[config.mk]
export PLATFORM = asap7
export DESIGN_NAME = can_bit_stuffer_flat
export DESIGN_NICKNAME = d
export VERILOG_FILES = /design/src/rtl/can_pkg.sv /design/src/rtl/can_bit_stuffer_if.sv /design/src/rtl/can_bit_stuffer.sv /design/src/flat_wrapper.sv
export SDC_FILE = /design/constraint.sdc
export NUM_CORES = 1
export LEC_CHECK = 0
export BUFFER_PORTS_ARGS = -buffer_cell BUFx3_ASAP7_75t_R
export CAP_MARGIN = 20
export CELL_PAD_IN_SITES_DETAIL_PLACEMENT = 1
export CELL_PAD_IN_SITES_GLOBAL_PLACEMENT = 1
export CORE_MARGIN = 0.5
export CORE_UTILIZATION = 30
export CORNER = TC
export DETAILED_ROUTE_END_ITERATION = 16
export PLACE_DENSITY_LB_ADDON = 0.12
export SLEW_MARGIN = 20
export SYNTH_ARGS = -nofsm -noshare
export SYNTH_HDL_FRONTEND = slang
export SYNTH_SLANG_ARGS = --single-unit
[constraint.sdc]
# times in ps, capacitances in fF
create_clock -name clk -period 235 [get_ports clk]
set_clock_uncertainty 5 [all_clocks]
set_input_delay 47 -clock clk [delete_from_list [all_inputs] [get_ports clk]]
set_output_delay 47 -clock clk [all_outputs]
set_load 10 [all_outputs]
[src/rtl/can_pkg.sv]
// can_pkg: shared CAN types and constants for the bit stuffer and destuffer
package can_pkg;
  typedef enum logic [1:0] {IDLE, DATA, STUFF} stuff_state_t;
  localparam logic CAN_RECESSIVE = 1'b1;
  localparam int CAN_STUFF_LIMIT = 5;
  localparam int CAN_EOF_TICKS = 11;
endpackage

[src/rtl/can_bit_stuffer_if.sv]
// can_bit_stuffer_if: serializer-to-stuffer bit stream and TX status (master = serializer, slave = stuffer)
interface can_bit_stuffer_if;
  logic tx_tick;
  logic frame_start;
  logic stuff_en;
  logic bit_in;
  logic bit_valid;
  logic bit_ready;
  logic tx;
  logic stuff_inserted;
  logic underrun;
  modport master (
    output tx_tick, frame_start, stuff_en, bit_in, bit_valid,
    input  bit_ready, tx, stuff_inserted, underrun
  );
  modport slave (
    input  tx_tick, frame_start, stuff_en, bit_in, bit_valid,
    output bit_ready, tx, stuff_inserted, underrun
  );
endinterface

[src/rtl/can_bit_stuffer.sv]
// can_bit_stuffer: transmit-side CAN bit stuffer; ports clk, reset (async active-low), bus (slave modport)
module can_bit_stuffer
  import can_pkg::*;
#(
  parameter int STUFF_LIMIT = CAN_STUFF_LIMIT
) (
  input logic clk,
  input logic reset,
  can_bit_stuffer_if.slave bus
);
  localparam int CW = $clog2(STUFF_LIMIT + 1);
  localparam logic [CW-1:0] LIMIT = CW'(STUFF_LIMIT);
  stuff_state_t state, state_nx;
  logic last_bit, last_bit_nx;
  logic [CW-1:0] run_cnt, run_cnt_nx, run_inc;
  logic [3:0] idle_cnt, idle_cnt_nx;
  logic tx_nx, stuff_nx, underrun_nx;
  logic tick, take, starve, emit_stuff, eof;
  // frame_start outranks any tick, so a coincident tick is ignored
  assign tick = bus.tx_tick && !bus.frame_start;
  assign take = state == DATA && tick && bus.bit_valid;
  assign starve = state == DATA && tick && !bus.bit_valid;
  assign emit_stuff = state == STUFF && tick;
  // frame end: a run of empty pass-through ticks spanning EOF plus intermission
  assign eof = starve && !bus.stuff_en && idle_cnt == 4'(CAN_EOF_TICKS - 1);
  assign run_inc = bus.bit_in != last_bit ? CW'(1) :
                   run_cnt == LIMIT ? run_cnt : run_cnt + CW'(1);
  assign bus.bit_ready = state == DATA && tick;
  always_ff @(posedge clk or negedge reset)
    if (!reset) begin
      state <= IDLE;
      last_bit <= CAN_RECESSIVE;
      run_cnt <= '0;
      idle_cnt <= '0;
      bus.tx <= CAN_RECESSIVE;
      bus.stuff_inserted <= 1'b0;
      bus.underrun <= 1'b0;
    end else begin
      state <= state_nx;
      last_bit <= last_bit_nx;
      run_cnt <= run_cnt_nx;
      idle_cnt <= idle_cnt_nx;
      bus.tx <= tx_nx;
      bus.stuff_inserted <= stuff_nx;
      bus.underrun <= underrun_nx;
    end
  // STUFF, once entered, is honoured even if stuff_en has already dropped
  always_comb
    state_nx = bus.frame_start ? DATA :
               take && bus.stuff_en && run_inc == LIMIT ? STUFF :
               emit_stuff ? DATA :
               eof ? IDLE : state;
  always_comb begin
    tx_nx = take ? bus.bit_in : emit_stuff ? ~last_bit : starve ? CAN_RECESSIVE : bus.tx;
    stuff_nx = emit_stuff;
    underrun_nx = starve;
    last_bit_nx = bus.frame_start ? CAN_RECESSIVE :
                  take && bus.stuff_en ? bus.bit_in :
                  emit_stuff ? ~last_bit : last_bit;
    // the stuff bit itself opens the next run with length 1
    run_cnt_nx = bus.frame_start ? '0 :
                 take ? (bus.stuff_en ? run_inc : '0) :
                 emit_stuff ? CW'(1) : run_cnt;
    idle_cnt_nx = starve && !bus.stuff_en ? idle_cnt + 4'd1 :
                  bus.tx_tick || bus.frame_start ? 4'd0 : idle_cnt;
  end
endmodule

[src/flat_wrapper.sv]
// flat-port wrapper written by rule: the top's interface ports become plain ports
module can_bit_stuffer_flat import can_pkg::*;
#(
  parameter int STUFF_LIMIT = CAN_STUFF_LIMIT
)
  (clk, reset, bus_tx_tick, bus_frame_start, bus_stuff_en, bus_bit_in, bus_bit_valid, bus_bit_ready, bus_tx, bus_stuff_inserted, bus_underrun);
  can_bit_stuffer_if bus_i ();
  input logic clk;
  input logic reset;
  input wire logic [$bits(bus_i.tx_tick)-1:0] bus_tx_tick;
  input wire logic [$bits(bus_i.frame_start)-1:0] bus_frame_start;
  input wire logic [$bits(bus_i.stuff_en)-1:0] bus_stuff_en;
  input wire logic [$bits(bus_i.bit_in)-1:0] bus_bit_in;
  input wire logic [$bits(bus_i.bit_valid)-1:0] bus_bit_valid;
  output wire logic [$bits(bus_i.bit_ready)-1:0] bus_bit_ready;
  output wire logic [$bits(bus_i.tx)-1:0] bus_tx;
  output wire logic [$bits(bus_i.stuff_inserted)-1:0] bus_stuff_inserted;
  output wire logic [$bits(bus_i.underrun)-1:0] bus_underrun;
  assign bus_i.tx_tick = bus_tx_tick;
  assign bus_i.frame_start = bus_frame_start;
  assign bus_i.stuff_en = bus_stuff_en;
  assign bus_i.bit_in = bus_bit_in;
  assign bus_i.bit_valid = bus_bit_valid;
  assign bus_bit_ready = bus_i.bit_ready;
  assign bus_tx = bus_i.tx;
  assign bus_stuff_inserted = bus_i.stuff_inserted;
  assign bus_underrun = bus_i.underrun;
  can_bit_stuffer #(.STUFF_LIMIT(STUFF_LIMIT)) u_core (.clk(clk), .reset(reset), .bus(bus_i));
endmodule
**Yosys cells after proc, flatten, opt, wreduce, memory -nomap -nowiden**

Index checks and enable logic that the tools add are counted.
Widths: inputs -> output; s select.

- Bits in registers: 13
- Bits in latches: 0
- RAM bits: 0
- Bits in read-only memories: 0
- Bits of input ports: 7
- Output and inout port bits: 4
- Memories kept: 0

- $add $sub $neg: 2
- Multipliers: 0
- Divide/modulo/power cells: 0
- Order comparisons: 0
- Equal/unequal tests: 6
- Shift operators: 0
- Mux-type cells: 18
- Bitwise operators: 1
- Reductions and logical operators: 18

Operator list:

| kind | number |
|---|---|
| $mux 3 | 6 |
| $logic_and 1x1->1 | 9 |
| $reduce_bool 3->1 | 3 |
| $mux 2 | 4 |
| $mux 4 | 2 |
| $eq 3x3->1 const B | 2 |
| $mux 1 | 6 |
| $add 4x1->4 const B | 1 |
| $eq 4x4->1 const B | 1 |
| $reduce_bool 4->1 | 1 |
| $add 3x1->3 const B | 1 |
| $logic_not 1->1 | 3 |
| $eq 2x1->1 const B | 1 |
| $eq 2x2->1 const B | 1 |
| $reduce_bool 2->1 | 1 |
| $logic_or 1x1->1 | 1 |
| $ne 1x1->1 | 1 |
| $not 1->1 | 1 |

**Depth between registers and ports, before layout**

Gate-level depths: netlist of run 1.

- Word-level depth: 10
- Depth in mapped cells: 6
- Mapped depth without buffers: 4

**Worst setup path after synthesis of run 1**

Ideal clock, no wire load.

- Path kind: register -> register
- Start: register u_core.state[1]
- End: register u_core.run_cnt[1]
- Library setup time: 28.2 ps
- Arrival: 218.6 ps
- Data required time: 201.8 ps
- Setup slack: -16.8 ps
- Cell stages (with the launch flop): 6
- Period minus slack after synthesis: 251.8 ps
- Cells stage by stage: DFFASRHQNx1 > INVx1 > OR5x1 > BUFx3 > OR5x1 > OAI21x1

- Word-level cells in the longest chain between the ends: 5

RTL lines:

| element | RTL line | text |
|---|---|---|
| from (decl) | can_bit_stuffer.sv:13 | `stuff_state_t state, state_nx;` |
| from (signal assigned) | can_bit_stuffer.sv:39 | `state <= state_nx;` |
| $eq 2x1->1 | can_bit_stuffer.sv:21 | `assign take = state == DATA && tick && bus.bit_valid;` |
| $logic_and 1x1->1 (2 in a row) | can_bit_stuffer.sv:21 |  |
| $mux 3 | can_bit_stuffer.sv:62 | `take ? (bus.stuff_en ? run_inc : '0) :` |
| $mux 3 | can_bit_stuffer.sv:61 | `run_cnt_nx = bus.frame_start ? '0 :` |
| to (signal assigned) | can_bit_stuffer.sv:41 | `run_cnt <= run_cnt_nx;` |
| to (decl) | can_bit_stuffer.sv:15 | `logic [CW-1:0] run_cnt, run_cnt_nx, run_inc;` |

Parallel ways exist; a longest one is shown, timed or not.
A chain may end at the register's enable or synchronous reset.

**Worst setup path in the final report of run 1**

- Start: register u_core.state[1]
- End: output bus_bit_ready

- Word-level cells in the longest chain between the ends: 2

RTL lines:

| element | RTL line | text |
|---|---|---|
| $eq 2x1->1 | can_bit_stuffer.sv:28 | `assign bus.bit_ready = state == DATA && tick;` |
| $logic_and 1x1->1 | can_bit_stuffer.sv:28 |  |
| to (decl) | flat_wrapper.sv:15 | `output wire logic [$bits(bus_i.bit_ready)-1:0] bus_bit_ready;` |

Every way passes these cells.

==> results of run 1 <==
timing repair:
| action | 4_1_cts | 5_1_grt |
|---|---|---|
| hold buffers | 1 | 0 |
| resized for setup | 4 | 0 |
| endpoints found under the setup margin | 1 | 7 |
| setup buffers | 5 | 0 |
| pin swaps | 3 | 2 |
| hold endpoints to repair | 13 | 0 |
power by group through the flow:
stage / Clock [mW] / Combinational, mW / Sequential [mW]
after floorplan: 0 / 0.0222 / 0.0511
after global placement: 0 / 0.0300 / 0.0517
after detailed placement: 0 / 0.0302 / 0.0518
after CTS: 0.0418 / 0.0314 / 0.0504
after global routing: 0.0449 / 0.0329 / 0.0507
final: 0.0399 / 0.0313 / 0.0504
cells in the mapped netlist (all sizes together), types with 3 or more instances:
cell        n  area, um^2
DFFASRHQN  13        4.93
OR3         3       0.262
OA21        4       0.408
AO21        4       0.350
BUF         5       0.481
INV        14       0.612
XNOR2       3       0.481
OAI21       6       0.700
NOR2        5       0.437
OR5         6       0.700
registers in the layout, indices dropped and copies added (netlist names):
signal / cells
u_core.last_bit: 1
u_core.bus.underrun: 1
u_core.idle_cnt: 4
u_core.state: 2
u_core.bus.stuff_inserted: 1
u_core.run_cnt: 3
u_core.bus.tx: 1
path summary, 6_finish.rpt:
path / start / endpoint / slack [ps] / cells after the start
hold reg to reg: u_core.run_cnt[2] / u_core.run_cnt[2] / 54 / 1
setup / recovery: u_core.state[1] / bus_bit_ready / -8 / 3
min in group clk: bus_bit_valid / u_core.bus.underrun / 27 / 3
setup reg to reg: u_core.state[1] / u_core.last_bit / -3 / 5
max in group asynchronous: reset / u_core.bus.tx / 182 / 2
hold / removal: reset / u_core.bus.underrun / 8 / 2
cell families (layout without fill, tap and decap cells):
kind of cell | count (synthesis) | count (layout)
buffers and inverters | 19 | 42
flip-flops | 13 | 13
AND/OR/NAND/NOR | 25 | 25
other | 1 | 13
AO/OA/AOI/OAI | 20 | 20
XOR/XNOR | 3 | 3
per-stage QoR:
| step | instance area [um^2] | TNS (ps) | total power, mW | utilization |
|---|---|---|---|---|
| detailed placement | 14.4 | 0 | 0.0820 | 0.398 |
| global placement | 14.4 | 0 | 0.0817 | 0.398 |
| global route | 15.3 | -61.3 | 0.128 | 0.422 |
| CTS | 15.3 | -29.3 | 0.124 | 0.422 |
| floorplan | 12.0 | -27.0 | 0.0733 | - |
| finish | 15.3 | -16.4 | 0.122 | 0.422 |
cell type report:
class	count	area, um^2	area share
sequential	13	4.93	0.322
tap	44	1.28	0.0838
multi-input combinational	48	5.41	0.353
tie	13	0.569	0.0371
inverter	14	0.627	0.0410
clock buffer	4	0.292	0.0190
timing repair buffer	24	2.20	0.144
layer usage:
metal	vias up	global-route usage	routed length (um)	share of wire
M6	0	0	0	0
M5	0	0.0317	6	0.026
M4	10	0.0174	11	0.047
M3	33	0.132	116	0.50
M7	-	0	0	0
M1	342	-	-	-
M2	521	0.145	100	0.43
==> results.sh, run 1 <==
export IMPL_status="finished, violations left"
export IMPL_violated_checks="setup timing"
export IMPL_gpl_final_weighted_congestion=0.498
export IMPL_wire_per_inst_um=1.46
export IMPL_antennaDiodeCount=0
export IMPL_cp_required_ps=183
export IMPL_drive_above_1_share=0.388
export IMPL_worst_skew_pair_late_latency_ps=43
export IMPL_drc_errors=0
export IMPL_tightest_slew_ps=60.1
export IMPL_cts_inserted_buffers=3
export IMPL_synthCells=81
export IMPL_timing_final_hold_violations=0
export IMPL_p_sw_mw=0.0435
export IMPL_cts_path_max_buffers=2
export IMPL_worst_hold_path_type="in -> async"
export IMPL_post_synth_and_or_nand_nor_area_fraction=0.215
export IMPL_total_of_max_cap_violations=0
export IMPL_worst_path_max_fanout=2
export IMPL_finalHoldWorstSlack_ps=8.21
export IMPL_min_period_over_period=1.03
export IMPL_fp_dieH_um=7.18
export IMPL_fin_nets=124
export IMPL_io_pins=11
export IMPL_die_x_um=7.18
export IMPL_cts_htree_levels=1
export IMPL_async_reset_ff_frac=1.00
export IMPL_layout_common_cells="21 x BUFx3_ASAP7_75t_R, 13 x INVx1_ASAP7_75t_R, 13 x DFFASRHQNx1_ASAP7_75t_R, 13 x TIEHIx1_ASAP7_75t_R"
export IMPL_cp_arrival_ps=191
export IMPL_setup_repair_after_global_routing_missed_its_margin="yes"
export IMPL_drt_iter0_drc=33
export IMPL_post_place_cells=150
export IMPL_num_fill_cells=239
export IMPL_swShare=0.358
export IMPL_combinationalPowerShare=0.257
export IMPL_rows=22
export IMPL_setup_worst_path_end_class="primary output"
export IMPL_ys_types=25
export IMPL_synth_comb_area_leader="simple AND/OR/NAND/NOR gates"
export IMPL_layout_min_cycle_time_ps=243
export IMPL_grt_use_total=0.0665
export IMPL_tritoncts="done"
export IMPL_synth_compound_gate_area_share=0.214
export IMPL_vias=906
export IMPL_cp_top_family="flip-flops"
export IMPL_timing_final_ws_setup_ps=-7.63
export IMPL_first_pass_iters=2
export IMPL_worstPathBufferInverterCount=2
export IMPL_dieArea_um2=51.6
export IMPL_clock_tree_root_cell="BUFx2_ASAP7_75t_R"
export IMPL_first_global_vias=858
export IMPL_worstPathCellList="BUFx3, AND4x2, BUFx6f"
export IMPL_core_area_um2=36.2
export IMPL_cell_area_after_synthesis_um2=11.5
export IMPL_ys_dominant_reg_cell="DFFASRHQNx1_ASAP7_75t_R"
export IMPL_critical_path_slowest_cell="DFFASRHQNx1_ASAP7_75t_R"
export IMPL_grt_start_max_net_pins=14
export IMPL_critical_path_max_stage_delay_ps=62
export IMPL_synth_seq_area_share=0.430
export IMPL_initial_utilization=0.316
export IMPL_power_density_nw_per_um2=7950
export IMPL_clock_sinks=13
export IMPL_globalRouteOverflowTotal=0
export IMPL_final_max_slew_viol_count=0
export IMPL_layoutNonFillerInstCount=160
export IMPL_final_setup_viol_count=5
export IMPL_p_clk_frac=0.328
export IMPL_preCtsSetupSlack_ps=3.37
export IMPL_vdd_drop_max_uv=2000
export IMPL_synth_ff_latch_count=13
export IMPL_xor_xnor_cell_area_share_of_the_yosys_netlist=0.0420
export IMPL_power_leakage_nw=11.8
export IMPL_synth_adder_area_share=0
export IMPL_detail_route_wirelength_um=234
export IMPL_synthToLayoutAreaGrowth_pct=33.6
export IMPL_p_int_mw=0.0781
export IMPL_numPortBuffers=10
export IMPL_synth_warnings=1
export IMPL_grt_pass1_wl_um=403
export IMPL_power_sequential_fraction=0.415
export IMPL_fmax_mhz=4120
export IMPL_antenna_viol_nets_final=0
export IMPL_cts_clk_slew_worst_paths_ps=26
export IMPL_detail_route_vias_per_cell=5.66
export IMPL_critPathLaunchType="flip-flop"
export IMPL_dpl_hpwl_um=174
export IMPL_setup_worst_path_class="reg -> out"
export IMPL_post_synth_cell_area_avg_um2=0.141
export IMPL_mostFrequentLayoutCell="BUFx3_ASAP7_75t_R"
export IMPL_relSlewSlack=0.812
(Power assumes the default switching activity.)
==> run 2: changes to the inputs <==
--- a/config.mk
+++ b/config.mk
@@ -9,10 +9,11 @@
 export CAP_MARGIN = 20
 export CELL_PAD_IN_SITES_DETAIL_PLACEMENT = 1
 export CELL_PAD_IN_SITES_GLOBAL_PLACEMENT = 1
-export CORE_MARGIN = 0.5
+export CORE_MARGIN = 2
 export CORE_UTILIZATION = 30
 export CORNER = TC
 export DETAILED_ROUTE_END_ITERATION = 16
+export HOLD_SLACK_MARGIN = 15.0
 export PLACE_DENSITY_LB_ADDON = 0.12
 export SLEW_MARGIN = 20
 export SYNTH_ARGS = -nofsm -noshare
==> results.sh, run 2 (same netlist as run 1, synthesis figures left out) <==
export IMPL_first_global_vias=870
export IMPL_final_setup_viol_count=6
export IMPL_total_of_max_cap_violations=0
export IMPL_drt_iter0_drc=22
export IMPL_cp_required_ps=183
export IMPL_cts_clk_slew_worst_paths_ps=28
export IMPL_drc_errors=0
export IMPL_timing_final_ws_setup_ps=-9.79
export IMPL_final_seq_area_um2=4.93
export IMPL_critPathLaunchType="flip-flop"
export IMPL_post_place_cells=151
export IMPL_grt_use_total=0.0335
export IMPL_relSlewSlack=0.826
export IMPL_layout_min_cycle_time_ps=245
export IMPL_power_sequential_fraction=0.368
export IMPL_worst_skew_pair_late_latency_ps=43
export IMPL_preCtsSetupSlack_ps=1.03
export IMPL_gpl_final_weighted_congestion=0.490
export IMPL_dr_wl_m4_um=18
export IMPL_detail_route_wirelength_um=261
export IMPL_tightest_slew_ps=55.7
export IMPL_p_clk_frac=0.398
export IMPL_detail_route_vias_per_cell=5.42
export IMPL_cp_arrival_ps=193
export IMPL_wirelength_m2_um=109
export IMPL_fp_dieH_um=10.2
export IMPL_fin_tns_setup_ps=-20.1
export IMPL_tritoncts="done"
export IMPL_multi_input_area_um2=5.39
export IMPL_status="finished, violations left"
export IMPL_worst_path_max_fanout=2
export IMPL_drive_above_1_share=0.390
export IMPL_layout_common_cells="22 x BUFx3_ASAP7_75t_R, 13 x INVx1_ASAP7_75t_R, 13 x DFFASRHQNx1_ASAP7_75t_R, 13 x TIEHIx1_ASAP7_75t_R"
export IMPL_first_pass_iters=3
export IMPL_setup_worst_path_class="reg -> out"
export IMPL_mostFrequentLayoutCell="BUFx3_ASAP7_75t_R"
export IMPL_power_density_nw_per_um2=8810
export IMPL_cts_inserted_buffers=3
export IMPL_clock_sinks=13
export IMPL_rows=22
export IMPL_clock_tree_root_cell="BUFx2_ASAP7_75t_R"
export IMPL_top_regs="u_core.idle_cnt: 4 flops, u_core.run_cnt: 3 flops, u_core.state: 2 flops"
export IMPL_grt_pass1_wl_um=434
export IMPL_num_fill_cells=237
export IMPL_min_period_over_period=1.04
export IMPL_m3RoutedLength_um=127
export IMPL_p_int_mw=0.0920
export IMPL_die_x_um=10.2
export IMPL_globalRouteOverflowTotal=0
export IMPL_grt_start_max_net_pins=12
export IMPL_cts_htree_levels=1
export IMPL_core_area_um2=36.2
export IMPL_dpl_hpwl_um=198
export IMPL_antenna_viol_nets_final=0
export IMPL_swShare=0.327
export IMPL_wire_per_inst_um=1.61
export IMPL_vias=878
export IMPL_p_sw_mw=0.0447
export IMPL_timing_final_hold_violations=0
export IMPL_worst_hold_path_type="in -> async"
export IMPL_final_max_slew_viol_count=0
export IMPL_fin_nets=126
export IMPL_max_flop_register="u_core.idle_cnt"
export IMPL_combinationalPowerShare=0.234
export IMPL_setup_repair_after_global_routing_missed_its_margin="yes"
export IMPL_vdd_drop_max_uv=2020
export IMPL_synthToLayoutAreaGrowth_pct=35.4
export IMPL_power_leakage_nw=11.9
export IMPL_io_pins=11
export IMPL_fmax_mhz=4090
export IMPL_initial_utilization=0.316
export IMPL_dieArea_um2=104
export IMPL_antennaDiodeCount=0
export IMPL_layoutNonFillerInstCount=162
export IMPL_violated_checks="setup timing"
export IMPL_cts_path_max_buffers=2
export IMPL_setup_worst_path_end_class="primary output"
export IMPL_numPortBuffers=10
export IMPL_largest_register_ff_count=4
run 2: cell count changes in the layout (fill, tap and decap cells not counted), sizes merged:
cell / before / now
BUF: 28 / 30
run 2: metal layers:
metal | global-route usage | share of wire | vias to the layer above
M1 | - | - | 346
M2 | 0.0752 | 0.42 | 491
M3 | 0.0650 | 0.49 | 36
M4 | 0.0112 | 0.069 | 5
M5 | 0.0115 | 0.019 | 0
M6 | 0 | 0 | 0
M7 | 0 | 0 | -
run 2: worst max-delay path, stage by stage, from the launching register on:
cell                     delay [ps]
DFFASRHQNx1_ASAP7_75t_R          63
BUFx3_ASAP7_75t_R                22
AND4x1_ASAP7_75t_R               37
BUFx6f_ASAP7_75t_R               27
run 2: stage by stage:
| step | power, mW | utilization | instance area, um^2 | hold WS, ps |
|---|---|---|---|---|
| after global routing | 0.142 | 0.428 | 15.5 | 15.7 |
| after global placement | 0.0822 | 0.399 | 14.4 | 43.6 |
| after detailed placement | 0.0824 | 0.399 | 14.4 | 43.9 |
| final | 0.137 | 0.428 | 15.5 | 17.4 |
| after floorplan | 0.0733 | - | 12.0 | 15.3 |
| after CTS | 0.138 | 0.426 | 15.4 | 17.2 |
run 2: worst paths after layout:
kind	start	endpoint	slack, ps	depth (start not counted)
min in group clk	bus_bit_valid	u_core.bus.underrun	27	3
worst min-delay path	reset	u_core.bus.tx	17	3
worst max-delay path	u_core.state[1]	bus_bit_ready	-10	3
max in group asynchronous	reset	u_core.run_cnt[2]	156	4
worst max register to register	u_core.state[0]	u_core.last_bit	-5	5
worst min register to register	u_core.run_cnt[2]	u_core.run_cnt[2]	55	1
run 2: repair_timing:
| action | 4_1_cts | 5_1_grt |
|---|---|---|
| setup buffers | 3 | 1 |
| endpoints found under the hold margin | 13 | 0 |
| pin swaps | 2 | 1 |
| setup endpoints to repair | 1 | 6 |
| hold buffers | 3 | 0 |
| gates resized for setup | 3 | 0 |
run 2: final cells by class:
class                      instances  area share
inverter                          14      0.0404
sequential                        13       0.318
multi-input combinational         48       0.348
tie                               13      0.0367
clock buffer                       4      0.0273
timing repair buffer              26       0.148
tap                               44      0.0827
run 2: power by group through the flow:
stage                     logic [mW]  registers, mW  clock network (mW)
after global placement        0.0305         0.0516                   0
after global routing          0.0337         0.0506              0.0578
after detailed placement      0.0307         0.0517                   0
final                         0.0320         0.0503              0.0545
after CTS                     0.0322         0.0503              0.0553
after floorplan               0.0222         0.0511                   0
==> run 3: changes to the inputs <==
--- a/config.mk
+++ b/config.mk
@@ -12,10 +12,11 @@
 export CORE_MARGIN = 2
 export CORE_UTILIZATION = 30
 export CORNER = TC
+export CTS_BUF_LIST = BUFx16f_ASAP7_75t_R
 export DETAILED_ROUTE_END_ITERATION = 16
 export HOLD_SLACK_MARGIN = 15.0
 export PLACE_DENSITY_LB_ADDON = 0.12
-export SLEW_MARGIN = 20
+export SLEW_MARGIN = 10
 export SYNTH_ARGS = -nofsm -noshare
 export SYNTH_HDL_FRONTEND = slang
 export SYNTH_SLANG_ARGS = --single-unit
==> results.sh, run 3 (same netlist as run 1, synthesis figures left out) <==
export IMPL_numPortBuffers=10
export IMPL_fmax_mhz=4220
export IMPL_worst_skew_pair_late_latency_ps=35
export IMPL_setup_worst_path_end_class="flip-flop"
export IMPL_drive_above_1_share=0.374
export IMPL_swShare=0.253
export IMPL_detail_route_vias_per_cell=5.42
export IMPL_layout_min_cycle_time_ps=237
export IMPL_vias=861
export IMPL_power_sequential_fraction=0.253
export IMPL_grt_use_total=0.0319
export IMPL_layout_common_cells="21 x BUFx3_ASAP7_75t_R, 13 x INVx1_ASAP7_75t_R, 13 x DFFASRHQNx1_ASAP7_75t_R, 13 x TIEHIx1_ASAP7_75t_R"
export IMPL_wire_per_inst_um=1.55
export IMPL_p_sw_mw=0.0512
export IMPL_total_of_max_cap_violations=0
export IMPL_timing_final_hold_violations=0
export IMPL_critPathLaunchType="flip-flop"
export IMPL_first_pass_iters=3
export IMPL_vdd_drop_max_uv=3760
export IMPL_num_fill_cells=236
export IMPL_clock_sinks=13
export IMPL_cts_inserted_buffers=3
export IMPL_first_global_vias=841
export IMPL_clock_tree_root_cell="BUFx16f_ASAP7_75t_R"
export IMPL_globalRouteOverflowTotal=0
export IMPL_worst_path_max_fanout=6
export IMPL_tritoncts="done"
export IMPL_p_int_mw=0.151
export IMPL_power_leakage_nw=12.7
export IMPL_combinationalPowerShare=0.155
export IMPL_synthToLayoutAreaGrowth_pct=38.5
export IMPL_cts_htree_levels=1
export IMPL_antennaDiodeCount=0
export IMPL_setup_repair_after_global_routing_missed_its_margin="yes"
export IMPL_status="finished, violations left"
export IMPL_dpl_hpwl_um=198
export IMPL_core_area_um2=36.2
export IMPL_min_period_over_period=1.01
export IMPL_detail_route_wirelength_um=247
export IMPL_setup_worst_path_class="reg -> reg"
export IMPL_fp_dieH_um=10.2
export IMPL_final_setup_viol_count=2
export IMPL_drt_iter0_drc=34
export IMPL_p_clk_frac=0.592
export IMPL_antenna_viol_nets_final=0
export IMPL_cp_arrival_ps=262
export IMPL_gpl_final_weighted_congestion=0.490
export IMPL_layoutNonFillerInstCount=159
export IMPL_finalHoldWorstSlack_ps=22.4
export IMPL_cts_path_max_buffers=2
export IMPL_max_flop_register="u_core.idle_cnt"
export IMPL_rows=22
export IMPL_power_density_nw_per_um2=12700
export IMPL_io_pins=11
export IMPL_timing_final_ws_setup_ps=-1.98
export IMPL_initial_utilization=0.316
export IMPL_top_regs="u_core.idle_cnt: 4 flops, u_core.run_cnt: 3 flops, u_core.state: 2 flops"
export IMPL_grt_start_max_net_pins=14
export IMPL_cp_required_ps=260
export IMPL_drc_errors=0
export IMPL_relSlewSlack=0.826
export IMPL_worst_hold_path_type="in -> async"
export IMPL_largest_register_ff_count=4
export IMPL_tightest_slew_ps=55.8
export IMPL_cts_clk_slew_worst_paths_ps=9
export IMPL_grt_pass1_wl_um=419
export IMPL_violated_checks="setup timing"
export IMPL_final_max_slew_viol_count=0
export IMPL_fin_nets=123
export IMPL_dieArea_um2=104
export IMPL_mostFrequentLayoutCell="BUFx3_ASAP7_75t_R"
export IMPL_post_place_cells=151
export IMPL_die_x_um=10.2
-- run 3: path summary, 6_finish.rpt --
check,end,startpoint,depth (start not counted),slack (ps)
worst min-delay path,u_core.idle_cnt[1],reset,2,22
worst max-delay path,u_core.state[0],u_core.state[0],4,-2
min in group clk,u_core.bus.underrun,bus_bit_valid,3,41
max in group asynchronous,u_core.last_bit,reset,2,170
worst min register to register,u_core.run_cnt[2],u_core.run_cnt[2],1,56
worst max register to register,u_core.state[0],u_core.state[0],4,-2
-- run 3: stage by stage --
step / setup TNS, ps / setup slack [ps] / area, um^2 / utilization / total power [mW]
final: -3.48 / -1.98 / 15.9 / 0.438 / 0.202
after detailed placement: 0 / 1.03 / 14.4 / 0.399 / 0.0824
after global placement: 0 / 1.73 / 14.4 / 0.399 / 0.0822
after global routing: -29.5 / -6.37 / 15.9 / 0.438 / 0.209
after floorplan: -27.0 / -10.1 / 12.0 / - / 0.0733
after CTS: -0.650 / -0.327 / 15.8 / 0.436 / 0.204
-- run 3: area by class of cell --
cell class                 count  area, um^2  area share
inverter                      14       0.627      0.0395
clock inverter                 1      0.0583     0.00367
tie                           13       0.569      0.0358
sequential                    13        4.93       0.310
timing repair buffer          23        2.06       0.129
clock buffer                   3       0.962      0.0606
multi-input combinational     48        5.39       0.340
tap                           44        1.28      0.0808
-- run 3: timing repair --
item	in CTS	in global routing
setup buffers	2	1
hold endpoints to repair	13	0
pin swaps	1	1
hold buffers	1	0
gates resized for setup	3	0
gates cloned	0	0
endpoints found under the setup margin	1	6
-- run 3: critical path, stage by stage (launching register included) --
cell and delay, ps:
DFFASRHQNx1_ASAP7_75t_R 64, BUFx3_ASAP7_75t_R 27, OR5x1_ASAP7_75t_R 55, OR4x1_ASAP7_75t_R 54, AO31x2_ASAP7_75t_R 25
-- run 3: per-layer routing --
layer | up-vias | wire length [um] | GRT usage
M6 | 0 | 0 | 0
M1 | 340 | - | -
M2 | 478 | 100 | 0.0738
M7 | - | 0 | 0
M3 | 36 | 120 | 0.0617
M4 | 7 | 18 | 0.0100
M5 | 0 | 7 | 0.00906
-- run 3: power by group through the flow --
stage	clock, mW	sequential [mW]	combinational, mW
floorplan	0	0.0511	0.0222
global placement	0	0.0516	0.0305
detailed placement	0	0.0517	0.0307
CTS	0.121	0.0511	0.0315
global route	0.125	0.0513	0.0330
finish	0.120	0.0510	0.0313
